[config.mk]
export PLATFORM = asap7
export DESIGN_NAME = mdu_sequencer
export DESIGN_NICKNAME = d
export VERILOG_FILES = /design/src/rtl/mdu_sequencer.sv
export SDC_FILE = /design/constraint.sdc
export NUM_CORES = 1
export LEC_CHECK = 0
export BUFFER_PORTS_ARGS = -buffer_cell BUFx4_ASAP7_75t_R
export CORE_ASPECT_RATIO = 2
export CORE_MARGIN = 3
export CORE_UTILIZATION = 24
export CORNER = BC
export DETAILED_ROUTE_END_ITERATION = 6
export GPL_ROUTABILITY_DRIVEN = 0
export PLACE_DENSITY = 0.38
export SYNTH_ARGS = -nofsm -noshare
export SYNTH_HDL_FRONTEND = slang
export SYNTH_SLANG_ARGS = --single-unit
[constraint.sdc]
# times in ps, capacitances in fF
create_clock -name Clk -period 708 [get_ports Clk]
set_clock_uncertainty 20 [all_clocks]
set_input_delay 141.6 -clock Clk [delete_from_list [all_inputs] [get_ports Clk]]
set_output_delay 141.6 -clock Clk [all_outputs]
set_load 0.5 [all_outputs]
[src/rtl/mdu_sequencer.sv]
// Multi-cycle MULT/MULTU/DIV/DIVU sequencer with HI/LO and EX stall request.
// Optional `MDU_EARLY_EXIT_EN: multiplies finish once the remaining multiplier bits are zero.
module mdu_sequencer #(
  parameter int WIDTH = 32
) (
  input  logic             Clk,
  input  logic             Rst_n,
  input  logic             StartIn,
  input  logic [1:0]       OpIn,
  input  logic [WIDTH-1:0] DataAIn,
  input  logic [WIDTH-1:0] DataBIn,
  input  logic             ReadHiLoIn,
  input  logic             CancelIn,
  output logic             BusyOut,
  output logic             StallOut,
  output logic             DoneOut,
  output logic [WIDTH-1:0] HiOut,
  output logic [WIDTH-1:0] LoOut
);

  localparam int CW = $clog2(WIDTH) + 1;
  localparam logic [CW-1:0] LAST = CW'(WIDTH - 1);

  // state | meaning
  // IDLE  | waiting for an op, HI/LO stable
  // RUN   | one shift-add / restoring-divide step per cycle
  // FIX   | sign fixup, HI/LO write, DoneOut pulse
  typedef enum logic [1:0] {IDLE, RUN, FIX} state_t;

  state_t              state;
  logic [CW-1:0]       count;
  logic                is_div;
  logic                sign_p;
  logic                sign_r;
  logic                b_zero;
  logic [WIDTH-1:0]    a_raw;
  logic [2*WIDTH-1:0]  mcand;
  logic [2*WIDTH-1:0]  acc;
  logic [WIDTH-1:0]    mplier;
  logic [WIDTH-1:0]    divisor;
  logic [WIDTH-1:0]    quo;
  logic [WIDTH-1:0]    rem;

  logic                is_signed;
  logic                neg_a;
  logic                neg_b;
  logic [WIDTH-1:0]    abs_a;
  logic [WIDTH-1:0]    abs_b;
  logic [2*WIDTH-1:0]  acc_nx;
  logic [WIDTH:0]      div_shift;
  logic                div_fits;
  logic [WIDTH-1:0]    div_sub;
  logic [2*WIDTH-1:0]  prod_fix;
  logic [WIDTH-1:0]    quo_fix;
  logic [WIDTH-1:0]    rem_fix;
  logic                early_exit;
  logic                run_last;

  assign is_signed = ~OpIn[0];
  assign neg_a     = is_signed & DataAIn[WIDTH-1];
  assign neg_b     = is_signed & DataBIn[WIDTH-1];
  assign abs_a     = neg_a ? -DataAIn : DataAIn;
  assign abs_b     = neg_b ? -DataBIn : DataBIn;

  assign acc_nx    = mplier[0] ? acc + mcand : acc;

  // The true difference is below the divisor, so a WIDTH-bit subtract is exact.
  assign div_shift = {rem, quo[WIDTH-1]};
  assign div_fits  = div_shift >= {1'b0, divisor};
  assign div_sub   = div_shift[WIDTH-1:0] - divisor;

  assign prod_fix  = sign_p ? -acc : acc;
  assign quo_fix   = sign_p ? -quo : quo;
  assign rem_fix   = sign_r ? -rem : rem;

`ifdef MDU_EARLY_EXIT_EN
  assign early_exit = ~is_div & (mplier[WIDTH-1:1] == '0);
`else
  assign early_exit = 1'b0;
`endif

  assign run_last = (count == LAST) | early_exit;

  assign StallOut = BusyOut & (ReadHiLoIn | StartIn);

  always_ff @(posedge Clk or negedge Rst_n) begin
    if (!Rst_n) begin
      state   <= IDLE;
      count   <= '0;
      is_div  <= 1'b0;
      sign_p  <= 1'b0;
      sign_r  <= 1'b0;
      b_zero  <= 1'b0;
      a_raw   <= '0;
      mcand   <= '0;
      acc     <= '0;
      mplier  <= '0;
      divisor <= '0;
      quo     <= '0;
      rem     <= '0;
      BusyOut <= 1'b0;
      DoneOut <= 1'b0;
      HiOut   <= '0;
      LoOut   <= '0;
    end else begin
      DoneOut <= 1'b0;
      case (state)
        IDLE: begin
          if (StartIn && !CancelIn) begin
            is_div  <= OpIn[1];
            sign_p  <= neg_a ^ neg_b;
            sign_r  <= neg_a;
            b_zero  <= (DataBIn == '0);
            a_raw   <= DataAIn;
            mcand   <= {{WIDTH{1'b0}}, abs_a};
            acc     <= '0;
            mplier  <= abs_b;
            divisor <= abs_b;
            quo     <= abs_a;
            rem     <= '0;
            count   <= '0;
            BusyOut <= 1'b1;
            state   <= RUN;
          end
        end
        RUN: begin
          if (CancelIn) begin
            BusyOut <= 1'b0;
            state   <= IDLE;
          end else begin
            acc    <= acc_nx;
            mcand  <= mcand << 1;
            mplier <= mplier >> 1;
            rem    <= div_fits ? div_sub : div_shift[WIDTH-1:0];
            quo    <= {quo[WIDTH-2:0], div_fits};
            count  <= count + CW'(1);
            if (run_last) state <= FIX;
          end
        end
        FIX: begin
          BusyOut <= 1'b0;
          state   <= IDLE;
          if (!CancelIn) begin
            DoneOut <= 1'b1;
            if (!is_div) begin
              HiOut <= prod_fix[2*WIDTH-1:WIDTH];
              LoOut <= prod_fix[WIDTH-1:0];
            end else if (b_zero) begin
              HiOut <= a_raw;
              LoOut <= '1;
            end else begin
              HiOut <= rem_fix;
              LoOut <= quo_fix;
            end
          end
        end
        default: begin
          BusyOut <= 1'b0;
          state   <= IDLE;
        end
      endcase
    end
  end

endmodule

==> results of run 1 <==
[cells in the final DEF (no fill, tap or decap), drive strengths merged, types with 2 or more instances in the layout]
cell,netlist,routed
DFFASRHQN,366,366
TIEHI,1,366
AO21,313,313
XNOR2,281,281
INV,249,256
AND2,204,204
BUF,272,198
OAI21,181,181
OA21,164,164
AO221,154,154
NAND2,150,150
AND3,137,137
XOR2,97,97
NOR2,95,95
OR3,93,93
AND4,84,84
OR2,78,78
OA211,62,62
AOI21,54,54
MAJ,49,49
OAI22,43,43
AO32,34,34
AND5,22,22
OA22,20,20
OR4,19,19
AO22,14,14
AOI211,12,12
AOI221,11,11
OR5,10,10
AOI22,8,8
AO31,7,7
NAND3,5,5
OA221,4,4
OA31,3,3
AO211,2,2
NOR3,2,2
FA,2,2
[stage by stage]
| step | hold WS, ps | worst slack (ps) | power [mW] | util [%] | instances |
|---|---|---|---|---|---|
| 6_report | 18.0 | 231 | 3.44 | 26.4 | 4164 |
| 5_1_grt | 19.0 | 231 | 3.55 | 26.4 | 4164 |
| 4_1_cts | 18.2 | 258 | 3.46 | 26.4 | 4163 |
| 3_3_place_gp | 17.5 | 179 | 2.70 | 25.8 | 4127 |
| 2_1_floorplan | 16.2 | 247 | 2.43 | - | 3670 |
| 3_5_place_dp | 17.9 | 179 | 2.70 | 25.8 | 4127 |
[power by group]
| part | internal (mW) | total (mW) | switching (mW) |
|---|---|---|---|
| combinational | 0.837 | 1.59 | 0.750 |
| clock | 0.436 | 0.752 | 0.316 |
| sequential | 0.788 | 1.10 | 0.309 |
| total | 2.06 | 3.44 | 1.38 |
[critical path: cells and delay by family, from the launching register on]
kind | cells | cell delay, ps
simple gates | 3 | 109
flops | 1 | 102
buf+inv | 2 | 66
compound gates | 2 | 57
[Yosys cell counts, drive strengths merged, types with 2 or more instances]
cell type / n
AOI221: 11
XOR2: 97
AO22: 14
FA: 2
DFFASRHQN: 366
XNOR2: 281
OR3: 93
AND5: 22
AO32: 34
OA21: 164
OA22: 20
OA211: 62
OR5: 10
AOI211: 12
NAND3: 5
NOR3: 2
AO211: 2
AOI22: 8
OR2: 78
BUF: 272
INV: 249
MAJ: 49
OAI22: 43
NOR2: 95
OA31: 3
AO31: 7
OR4: 19
AO221: 154
AND4: 84
NAND2: 150
AND3: 137
OAI21: 181
AO21: 313
AND2: 204
AOI21: 54
OA221: 4
[cell families (layout without fill, tap and decap cells)]
kind of cell	count (synthesis)	count (layout)	synth area share [%]
xor gates and xnor gates	378	378	13.6
AOI/OAI and AO/OA	1089	1089	28.3
adders and majority gates	51	51	1.54
other	1	366	0.00984
and+or+nand+nor	899	899	18.4
DFF	366	366	31.2
buffers and inverters	521	454	6.92
[routing by layer]
metal	share of wire, %	vias up
M2	34	20300
M7	0	-
M1	-	11900
M3	59	1236
M6	0	0
M5	2.8	0
M4	4.9	126
[final cells by class]
class | instances | area [sq um] | area share, %
clock inverters | 7 | 0.656 | 0.135
flip-flops and latches | 366 | 139 | 28.6
well taps | 561 | 16.4 | 3.37
inverters | 249 | 10.9 | 2.24
multi-input cells | 2417 | 275 | 56.6
clock buffers | 29 | 10.2 | 2.11
repair buffers | 169 | 17.8 | 3.66
tie cells | 366 | 16.0 | 3.29
[flip-flops by register name, indices dropped and copies added, names as in the netlist]
register / count
a_raw: 32
divisor: 32
mcand: 64
is_div: 1
sign_r: 1
quo: 32
rem: 32
b_zero: 1
LoOut: 32
BusyOut: 1
state: 2
DoneOut: 1
acc: 64
mplier: 32
sign_p: 1
count: 6
HiOut: 32
[path summary, 6_finish.rpt]
| kind | depth (start not counted) | from | slack, ps | to |
|---|---|---|---|---|
| worst max-delay path | 7 | state[1]$_DFFE_PN0P_ | 231 | acc[8]$_DFFE_PN0P_ |
| worst min-delay path | 1 | LoOut[11]$_DFFE_PN0P_ | 18 | LoOut[11]$_DFFE_PN0P_ |
| worst max register to register | 7 | state[1]$_DFFE_PN0P_ | 231 | acc[8]$_DFFE_PN0P_ |
| worst min register to register | 1 | LoOut[11]$_DFFE_PN0P_ | 18 | LoOut[11]$_DFFE_PN0P_ |
| max in group asynchronous | 3 | Rst_n | 429 | a_raw[12]$_DFFE_PN0P_ |
| min in group asynchronous | 1 | Rst_n | 49 | acc[55]$_DFFE_PN0P_ |
==> run_results.csv, run 1 <==
group,metric,value,unit
sta,period_share,67.3,%
logic_synthesis,ys_top_cells_by_area,"DFFASRHQNx1 31%, XNOR2x2 10%, AO21x1 6.1%, AO221x1 5.1%, OAI21x1 4.7%",
final_layout,nets,3663,
global_route,grt_pass1_wl,22.4,mm
sta,hold_viol,0,
setup_path,cp.arrival,512,ps
sta,slew_headroom,10.2,%
logic_synthesis,synth.top_cell.area_share,31.2,%
global_route,grt_pass1_vias,29800,
drt,post-route-drc-count,0,
final_layout,antennaDiodeCount,0,
drt,wl_m2,5.58,mm
status,status,"finished clean",
sta,rsz0062_at_grt,"false",
drt,via_per_inst,8.06,
sta,setup_viol,0,
cts,ctsResizeCount,0,
logic_synthesis,syn_inst,3305,
sta,fmax,2100,MHz
floorplanning,die-area,2440,sq um
sta,period_minus_slack,477,ps
drt,wirelength,16.6,mm
setup_path,critical_path.startpoint_type,"register",
min_path,hp-class,"reg -> reg",
drt,drtIter0Drc,788,
logic_synthesis,syn-cell-area,445,sq um
place,io_buffers,137,
cts,htree_levels,1,
global_route,gr-max-usage-layer,"M3",
logic_synthesis,synthFlopType,"DFFASRHQNx1",
cts,worstSkewPairLatency,72,ps
place,place_area,475,sq um
cts,cts-root-buf,"BUFx16f",
run,maxCapViolations,0,
floorplanning,io_pins,138,
place,dp_hpwl,13.1,mm
logic_synthesis,syn_area_per_cell,0.135,sq um
setup_path,path_class,"reg -> reg",
sta,slew_violations,0,
cts,cts_buffer_depth,3,
cts,tritoncts,"built",
cts,post-cts-setup-buffer-count,0,
drt,wl_m4,811,um
floorplanning,rows,224,
global_route,grt_util_m3,19.6,%
setup_path,cp_data_required_time,744,ps
cts,cts.sinks,366,
cts,cts.clk_slew.worst_paths,18,ps
cts,cts_hold_buf,0,
drt,dr_total_vias,33500,
global_route,m2_usage,14.6,%
cts,numCtsBuffers,21,
sta,finalSetupTns,0,ps
logic_synthesis,yosys_register_bits,366,
final_layout,nFillCells,8705,
setup_path,cpPeakStageDelay,102,ps
drt,ant_nets,0,
floorplanning,die_h,66.9,um
setup_path,crit_path_end_kind,"register",
logic_synthesis,ys_seq_area_share,31.2,%
floorplanning,initial_core_util,24.2,%
final_layout,drive_gt1_share,32.9,%
drt,dr_wl_m3,9.70,mm
drt,wl_per_cell,3.98,um
logic_synthesis,yosysUniqueCellTypes,44,
final_layout,syn_to_final_growth,9.30,%
logic_synthesis,yosysTopAreaCell,"DFFASRHQNx1",
logic_synthesis,async_flop_share,100,%
setup_path,worst_path_max_delay_cell,"DFFASRHQNx1",
global_route,grt_max_degree,93,
final_layout,stdcell_area,486,sq um
power,ir_worst_vdd,0.00225,V
setup_path,critPathMaxFanout,68,
global_route,overflow,0,
floorplanning,die_x,36.4,um
global_route,m4_usage,1.31,%
global_route,track_usage,7.83,%
drt,first_pass_iters,4,
floorplanning,core-area,1840,sq um
sta,tightest_slew,288,ps
logic_synthesis,yosysWarningCount,1,
setup_path,crit_path_cell_trace,"INVx1 -> OR3x2 -> OR2x2 -> BUFx6f -> OA21x2 -> NOR2x1 -> AO21x1",
power,leakage,283,nW
power,power_density,7070,nW/um^2
(Power assumes the default switching activity.)
==> run 2, diff against run 1 <==
- PLACE_DENSITY: 0.38 -> 0.4
- clock period: 708 -> 385 ps (I/O delays scaled with it)
==> run 2 against run 1 <==
  * Setup slack got worse by 220 ps
  * Sequential power rose by 64%
  * Sequential cell count is the same
  * Final cell count is 5.0% higher
  * First-iteration DRC count shrank 9.6%
  * Global-route usage hardly changed
  * Combinational power grew 110%
  * Die area unchanged
  * Critical path type unchanged
  * Critical endpoint is now acc[50]$_DFFE_PN0P_
==> run_results.csv, run 2 (synthesis results as in run 1) <==
group,metric,value,unit
power,leakage,306,nW
drt,drtIter0Drc,712,
final_layout,antennaDiodeCount,0,
final_layout,multi_input_area,275,sq um
setup_path,critPathMaxFanout,3,
run,maxCapViolations,0,
place,io_buffers,137,
floorplanning,die_h,66.9,um
final_layout,regArea,139,sq um
power,ir_worst_vdd,0.00498,V
cts,cts_buffer_depth,3,
sta,period_minus_slack,370,ps
cts,cts-root-buf,"BUFx16f",
sta,period_share,96.2,%
drt,ant_nets,0,
final_layout,nets,3872,
cts,worstSkewPairLatency,72,ps
final_layout,nFillCells,8747,
setup_path,cp_data_required_time,416,ps
final_layout,reg_top3,"acc (64), mcand (64)",
setup_path,crit_path_cell_trace,"INVx2 -> FAx1 -> OA211x2 -> OR5x1 -> AOI21x1 -> AO21x1 -> AOI221x1 -> OA21x2 -> OA21x2 -> XOR2x2 -> AND3x1 -> AO21x1",
place,dp_hpwl,13.5,mm
setup_path,regToRegSetupSlack,15,ps
floorplanning,io_pins,138,
global_route,grt_max_degree,78,
floorplanning,core-area,1840,sq um
cts,cts.clk_slew.worst_paths,14,ps
setup_path,worst_path_max_delay_cell,"DFFASRHQNx1",
drt,wirelength,16.5,mm
sta,fmax,2700,MHz
drt,post-route-drc-count,0,
setup_path,cp.arrival,401,ps
cts,cts.sinks,366,
final_layout,drive_gt1_share,36.7,%
sta,holdWs,14.2,ps
drt,via_per_inst,7.83,
cts,tritoncts,"built",
cts,htree_levels,1,
final_layout,final_cell_mix,"366 x DFFASRHQNx1, 366 x TIEHIx1, 312 x AO21x1",
global_route,overflow,0,
sta,finalSetupTns,0,ps
global_route,grt_pass1_wl,22.5,mm
floorplanning,die_x,36.4,um
drt,wl_per_cell,3.78,um
floorplanning,rows,224,
cts,numCtsBuffers,21,
setup_path,crit_path_end_kind,"register",
status,status,"finished clean",
final_layout,syn_to_final_growth,13.5,%
setup_path,cpPeakStageDelay,46,ps
drt,dr_total_vias,34300,
power,power_density,12900,nW/um^2
setup_path,cp_num_buf_inv,1,
sta,rsz0062_at_grt,"false",
sta,slew_violations,0,
global_route,track_usage,7.84,%
setup_path,path_delay_family,"compound AO/OA/AOI/OAI gates",
sta,tightest_slew,236,ps
global_route,grt_pass1_vias,30800,
min_path,hp-class,"in -> reg",
sta,slew_headroom,26.1,%
setup_path,path_class,"reg -> reg",
sta,setup_viol,0,
floorplanning,initial_core_util,24.2,%
floorplanning,die-area,2440,sq um
drt,first_pass_iters,4,
setup_path,critical_path.startpoint_type,"register",
sta,hold_viol,0,
==> run 2: changes by cell type in the layout (fill, tap and decap cells not counted), sizes merged <==
cell	previous run	this run
INV	256	257
CKINVDC	0	1
BUF	198	406
==> run 2: path summary, 6_finish.rpt <==
check,start,endpoint,depth (start not counted)
max,mcand[1]$_DFFE_PN0P_,acc[50]$_DFFE_PN0P_,12
min,DataBIn[22],b_zero$_DFFE_PN0P_,3
max reg2reg,mcand[1]$_DFFE_PN0P_,acc[50]$_DFFE_PN0P_,12
min reg2reg,mplier[28]$_DFFE_PN0P_,mplier[28]$_DFFE_PN0P_,1
max in group asynchronous,Rst_n,acc[3]$_DFFE_PN0P_,4
min in group asynchronous,Rst_n,mcand[52]$_DFFE_PN0P_,3
==> run 2: cell type report <==
class | instances | share of cell area [%]
multi-input combinational | 2417 | 54.5
sequential | 366 | 27.5
timing repair buffer | 378 | 7.21
tap | 561 | 3.24
tie | 366 | 3.17
inverter | 249 | 2.16
clock buffer | 28 | 2.00
clock inverter | 9 | 0.208
==> run 2: what timing repair did <==
| item | 4_1_cts | 5_1_grt |
|---|---|---|
| setup endpoints to repair | 0 | 2 |
| setup buffers | 0 | 2 |
| hold buffers | 22 | 0 |
| gates resized for setup | 0 | 1 |
| endpoints found under the hold margin | 34 | 0 |
==> run 2: tightest hold or removal path, cell delays in order <==
cell and delay (ps):
BUFx4 16, OR3x1 15, OAI22x1 8
==> run 2: layer usage <==
layer / routed length [um] / GRT usage (%) / share of wire, % / up-vias
M4: 820 / 1.32 / 5.0 / 156
M2: 5290 / 13.8 / 32 / 20500
M7: 0 / 0 / 0 / -
M3: 9930 / 20.2 / 60 / 1279
M6: 0 / 0 / 0 / 0
M5: 503 / 1.69 / 3.0 / 2
M1: - / - / - / 12300
==> run 2: stage by stage <==
step           instance area [sq um]  cells  total power [mW]  utilization (%)  worst slack (ps)
2_1_floorplan                    460   3670              4.47                -              4.40
3_3_place_gp                     492   4313              5.14             26.7             -10.6
3_5_place_dp                     492   4313              5.14             26.7             -10.1
4_1_cts                          505   4372              6.54             27.4              5.50
5_1_grt                          505   4374              6.72             27.5              1.40
6_report                         505   4374              6.51             27.5              14.7
==> run 2: power by group <==
| part | total [mW] | leakage (nW) | internal (mW) | switching (mW) |
|---|---|---|---|---|
| clock network | 1.39 | 11.0 | 0.798 | 0.588 |
| registers | 1.80 | 41.1 | 1.45 | 0.353 |
| logic | 3.32 | 254 | 1.68 | 1.65 |
==> run 3, diff against run 2 <==
- ABC_AREA: not set -> 1
==> run 3 against run 2 <==
  * Count of clock-buffer cells in the layout is 1 higher
  * Final area is 7.2% higher
  * Utilization is 0.44 points lower
  * Combinational power is 48% higher
  * Setup slack better by 32 ps
  * Non-clock buffer count is 109 lower
  * Global-route usage is 0.78 points higher
  * Final cell count is 16% higher
  * Clock power hardly changed
  * Sequential power hardly changed
  * Register-to-register slack better by 32 ps
  * Critical path depth is 1 lower
==> run_results.csv, run 3 <==
group,metric,value,unit
status,status,"finished clean",
drt,dr_wl_m3,11.8,mm
drt,wl_per_cell,3.83,um
power,power_density,15000,nW/um^2
sta,worst_slack,46.8,ps
floorplanning,die_h,69.5,um
cts,numCtsBuffers,21,
drt,first_pass_iters,4,
cts,tritoncts,"built",
sta,fmax,2960,MHz
sta,setup_viol,0,
drt,via_per_inst,7.40,
min_path,hp-class,"in -> reg",
setup_path,path_delay_family,"simple AND/OR/NAND/NOR gates",
logic_synthesis,synth_common_cells,"582 x INVx1, 407 x NOR2x1, 386 x OAI21x1",
cts,cts-root-buf,"BUFx16f",
final_layout,drive_gt1_share,21.3,%
logic_synthesis,ys_seq_area_share,28.7,%
sta,slew_violations,0,
power,total_power,8.11,mW
power,internal-power,4.18,mW
sta,holdWs,16.2,ps
logic_synthesis,synth_fa_ha_area_share,0.844,%
setup_path,critPathMaxFanout,7,
setup_path,rr_startpoint,"acc[5]$_DFFE_PN0P_",
logic_synthesis,yosysUniqueCellTypes,47,
logic_synthesis,yosysTopAreaCell,"DFFASRHQNx1",
final_layout,final_cell_mix,"578 x INVx1, 406 x NOR2x1, 386 x OAI21x1",
floorplanning,die_x,37.7,um
global_route,grt_pass1_vias,34000,
min_path,worstHoldPathCells,4,
place,placed_cells,5012,
drt,wl_m4,872,um
setup_path,r2r_cells,11,
place,io_buffers,137,
logic_synthesis,yosys_register_bits,366,
floorplanning,core-area,2000,sq um
drt,dr_total_vias,37600,
logic_synthesis,synth_xor_xnor_area_share,6.40,%
min_path,hold_end,"mplier[25]$_DFFE_PN0P_",
place,place_area,527,sq um
floorplanning,die-area,2620,sq um
final_layout,antennaDiodeCount,0,
sta,finalSetupTns,0,ps
power,leakage,310,nW
setup_path,critical_path.startpoint_type,"register",
global_route,overflow,0,
setup_path,cp_data_required_time,416,ps
floorplanning,io_pins,138,
global_route,track_usage,8.62,%
logic_synthesis,syn_inst,4005,
place,dp_hpwl,16.6,mm
drt,drtIter0Drc,409,
place,dp_slack,49.4,ps
final_layout,final_util,27.0,%
logic_synthesis,yosysMostFrequentCell,"INVx1",
cts,htree_levels,1,
logic_synthesis,syn-cell-area,484,sq um
logic_synthesis,synth_comb_area_leader,"compound AO/OA/AOI/OAI gates",
power,p_sw_share,48.5,%
power,ir_worst_vdd,0.00477,V
cts,worstSkewPairLatency,71,ps
final_layout,stdcell_area,541,sq um
sta,rsz0062_at_grt,"false",
cts,cts.clk_slew.worst_paths,18,ps
power,p_sw,3.94,mW
logic_synthesis,async_flop_share,100,%
global_route,grt_pass1_wl,26.0,mm
min_path,hold_start,"DataBIn[25]",
logic_synthesis,synth_compound_area_share,29.9,%
power,power_frac_comb,60.4,%
sta,slew_headroom,10.6,%
final_layout,nets,4558,
floorplanning,initial_core_util,24.1,%
setup_path,regToRegSetupSlack,47,ps
sta,tightest_slew,286,ps
drt,ant_nets,0,
logic_synthesis,yosys.area_share.simple,26.0,%
final_layout,final_cells,5085,
setup_path,cp.arrival,370,ps
drt,wl_m2,5.81,mm
logic_synthesis,synth.top_cell.area_share,28.7,%
drt,wirelength,19.5,mm
cts,cts.sinks,366,
final_layout,syn_to_final_growth,11.9,%
cts,cts_buffer_depth,3,
logic_synthesis,yosysWarningCount,1,
drt,post-route-drc-count,0,
logic_synthesis,synthFlopType,"DFFASRHQNx1",
setup_path,cpPeakStageDelay,65,ps
logic_synthesis,ys_top_cells_by_area,"DFFASRHQNx1 29%, OAI21x1 9.3%, NOR2x1 7.4%, AO21x1 6.7%, NAND2x1 6.4%",
run,maxCapViolations,0,
final_layout,reg_top3,"acc (64), mcand (64)",
global_route,grt_max_degree,81,
sta,hold_viol,0,
floorplanning,rows,234,
setup_path,cp_num_buf_inv,1,
cts,post-cts-setup-buffer-count,0,
power,p_seq_share,22.6,%
power,clkPwrFrac,17.0,%
sta,period_minus_slack,338,ps
sta,period_share,87.9,%
setup_path,regToRegEndpoint,"HiOut[16]$_DFFE_PN0P_",
setup_path,crit_path_cell_trace,"NAND3x1 -> NOR2x2 -> NAND2x1 -> NOR3x1 -> NAND3x1 -> INVx1 -> NAND2x1 -> OAI21x1 -> AOI21x1 -> OAI21x1 -> AOI21x1",
setup_path,crit_path_end_kind,"register",
final_layout,layout_commonest_cell,"INVx1",
setup_path,path_class,"reg -> reg",
logic_synthesis,syn_area_per_cell,0.121,sq um
setup_path,worst_path_max_delay_cell,"DFFASRHQNx1",
==> run 3: changes by cell type in the layout (fill, tap and decap cells not counted), sizes merged, moves of 84 or more <==
cell   delta
INV     +341
NOR2    +329
NAND2   +212
AOI21   +205
OAI21   +205
XNOR2   -201
AO221   -140
BUF     -108
OR3      -84
==> run 3: metal layers <==
metal | global-route usage [%] | share of wire [%] | vias up
M1 | - | - | 13700
M2 | 14.2 | 30 | 22400
M3 | 22.5 | 61 | 1327
M4 | 1.22 | 4.5 | 208
M5 | 2.85 | 5.1 | 0
M6 | 0 | 0 | 0
M7 | 0 | 0 | -
==> run 3: cell type report <==
class | count | area (sq um)
Fill cell | 9595 | 1460
Multi-Input combinational cell | 2869 | 305
Sequential cell | 366 | 139
Timing Repair Buffer | 269 | 26.4
Inverter | 592 | 26.1
Tap cell | 586 | 17.1
Tie cell | 366 | 16.0
Clock buffer | 29 | 10.0
Clock inverter | 8 | 1.24
==> run 3: cells by family (layout without fill, tap and decap cells) <==
family	Yosys count	in the layout
flops	366	366
fa+ha+maj	30	30
simple gates	1348	1348
xor+xnor	192	192
compound gates	1299	1299
other cells	1	366
buf+inv	769	898
==> run 3: how the worst max path moves through the flow <==
stage	startpoint	endpoint	slack [ps]	depth (start not counted)
after floorplan	acc[0]$_DFFE_PN0P_	acc[32]$_DFFE_PN0P_	85	14
after global placement	DataBIn[0]	divisor[22]$_DFFE_PN0P_	53	13
after detailed placement	is_div$_DFFE_PN0P_	LoOut[15]$_DFFE_PN0P_	49	6
after CTS	is_div$_DFFE_PN0P_	LoOut[17]$_DFFE_PN0P_	50	6
after global routing	acc[5]$_DFFE_PN0P_	HiOut[16]$_DFFE_PN0P_	34	11
final	acc[5]$_DFFE_PN0P_	HiOut[16]$_DFFE_PN0P_	47	11
==> run 3: worst min-delay path: cells and delay by family <==
| family | cells | cell delay, ps |
|---|---|---|
| buffers and inverters | 1 | 17 |
| AOI/OAI and AO/OA | 2 | 17 |
| and+or+nand+nor | 1 | 8 |
==> run 3: repair_timing <==
action,in CTS,in global routing
hold buffers,35,0
endpoints found under the hold margin,51,0
gates resized for setup,0,0
==> run 3: power groups by stage <==
stage | clock [mW] | combinational (mW) | sequential (mW)
after floorplan | 0 | 4.17 | 1.74
after global placement | 0 | 4.87 | 1.86
after detailed placement | 0 | 4.87 | 1.86
after CTS | 1.40 | 4.89 | 1.84
after global routing | 1.44 | 5.07 | 1.85
final | 1.38 | 4.90 | 1.83
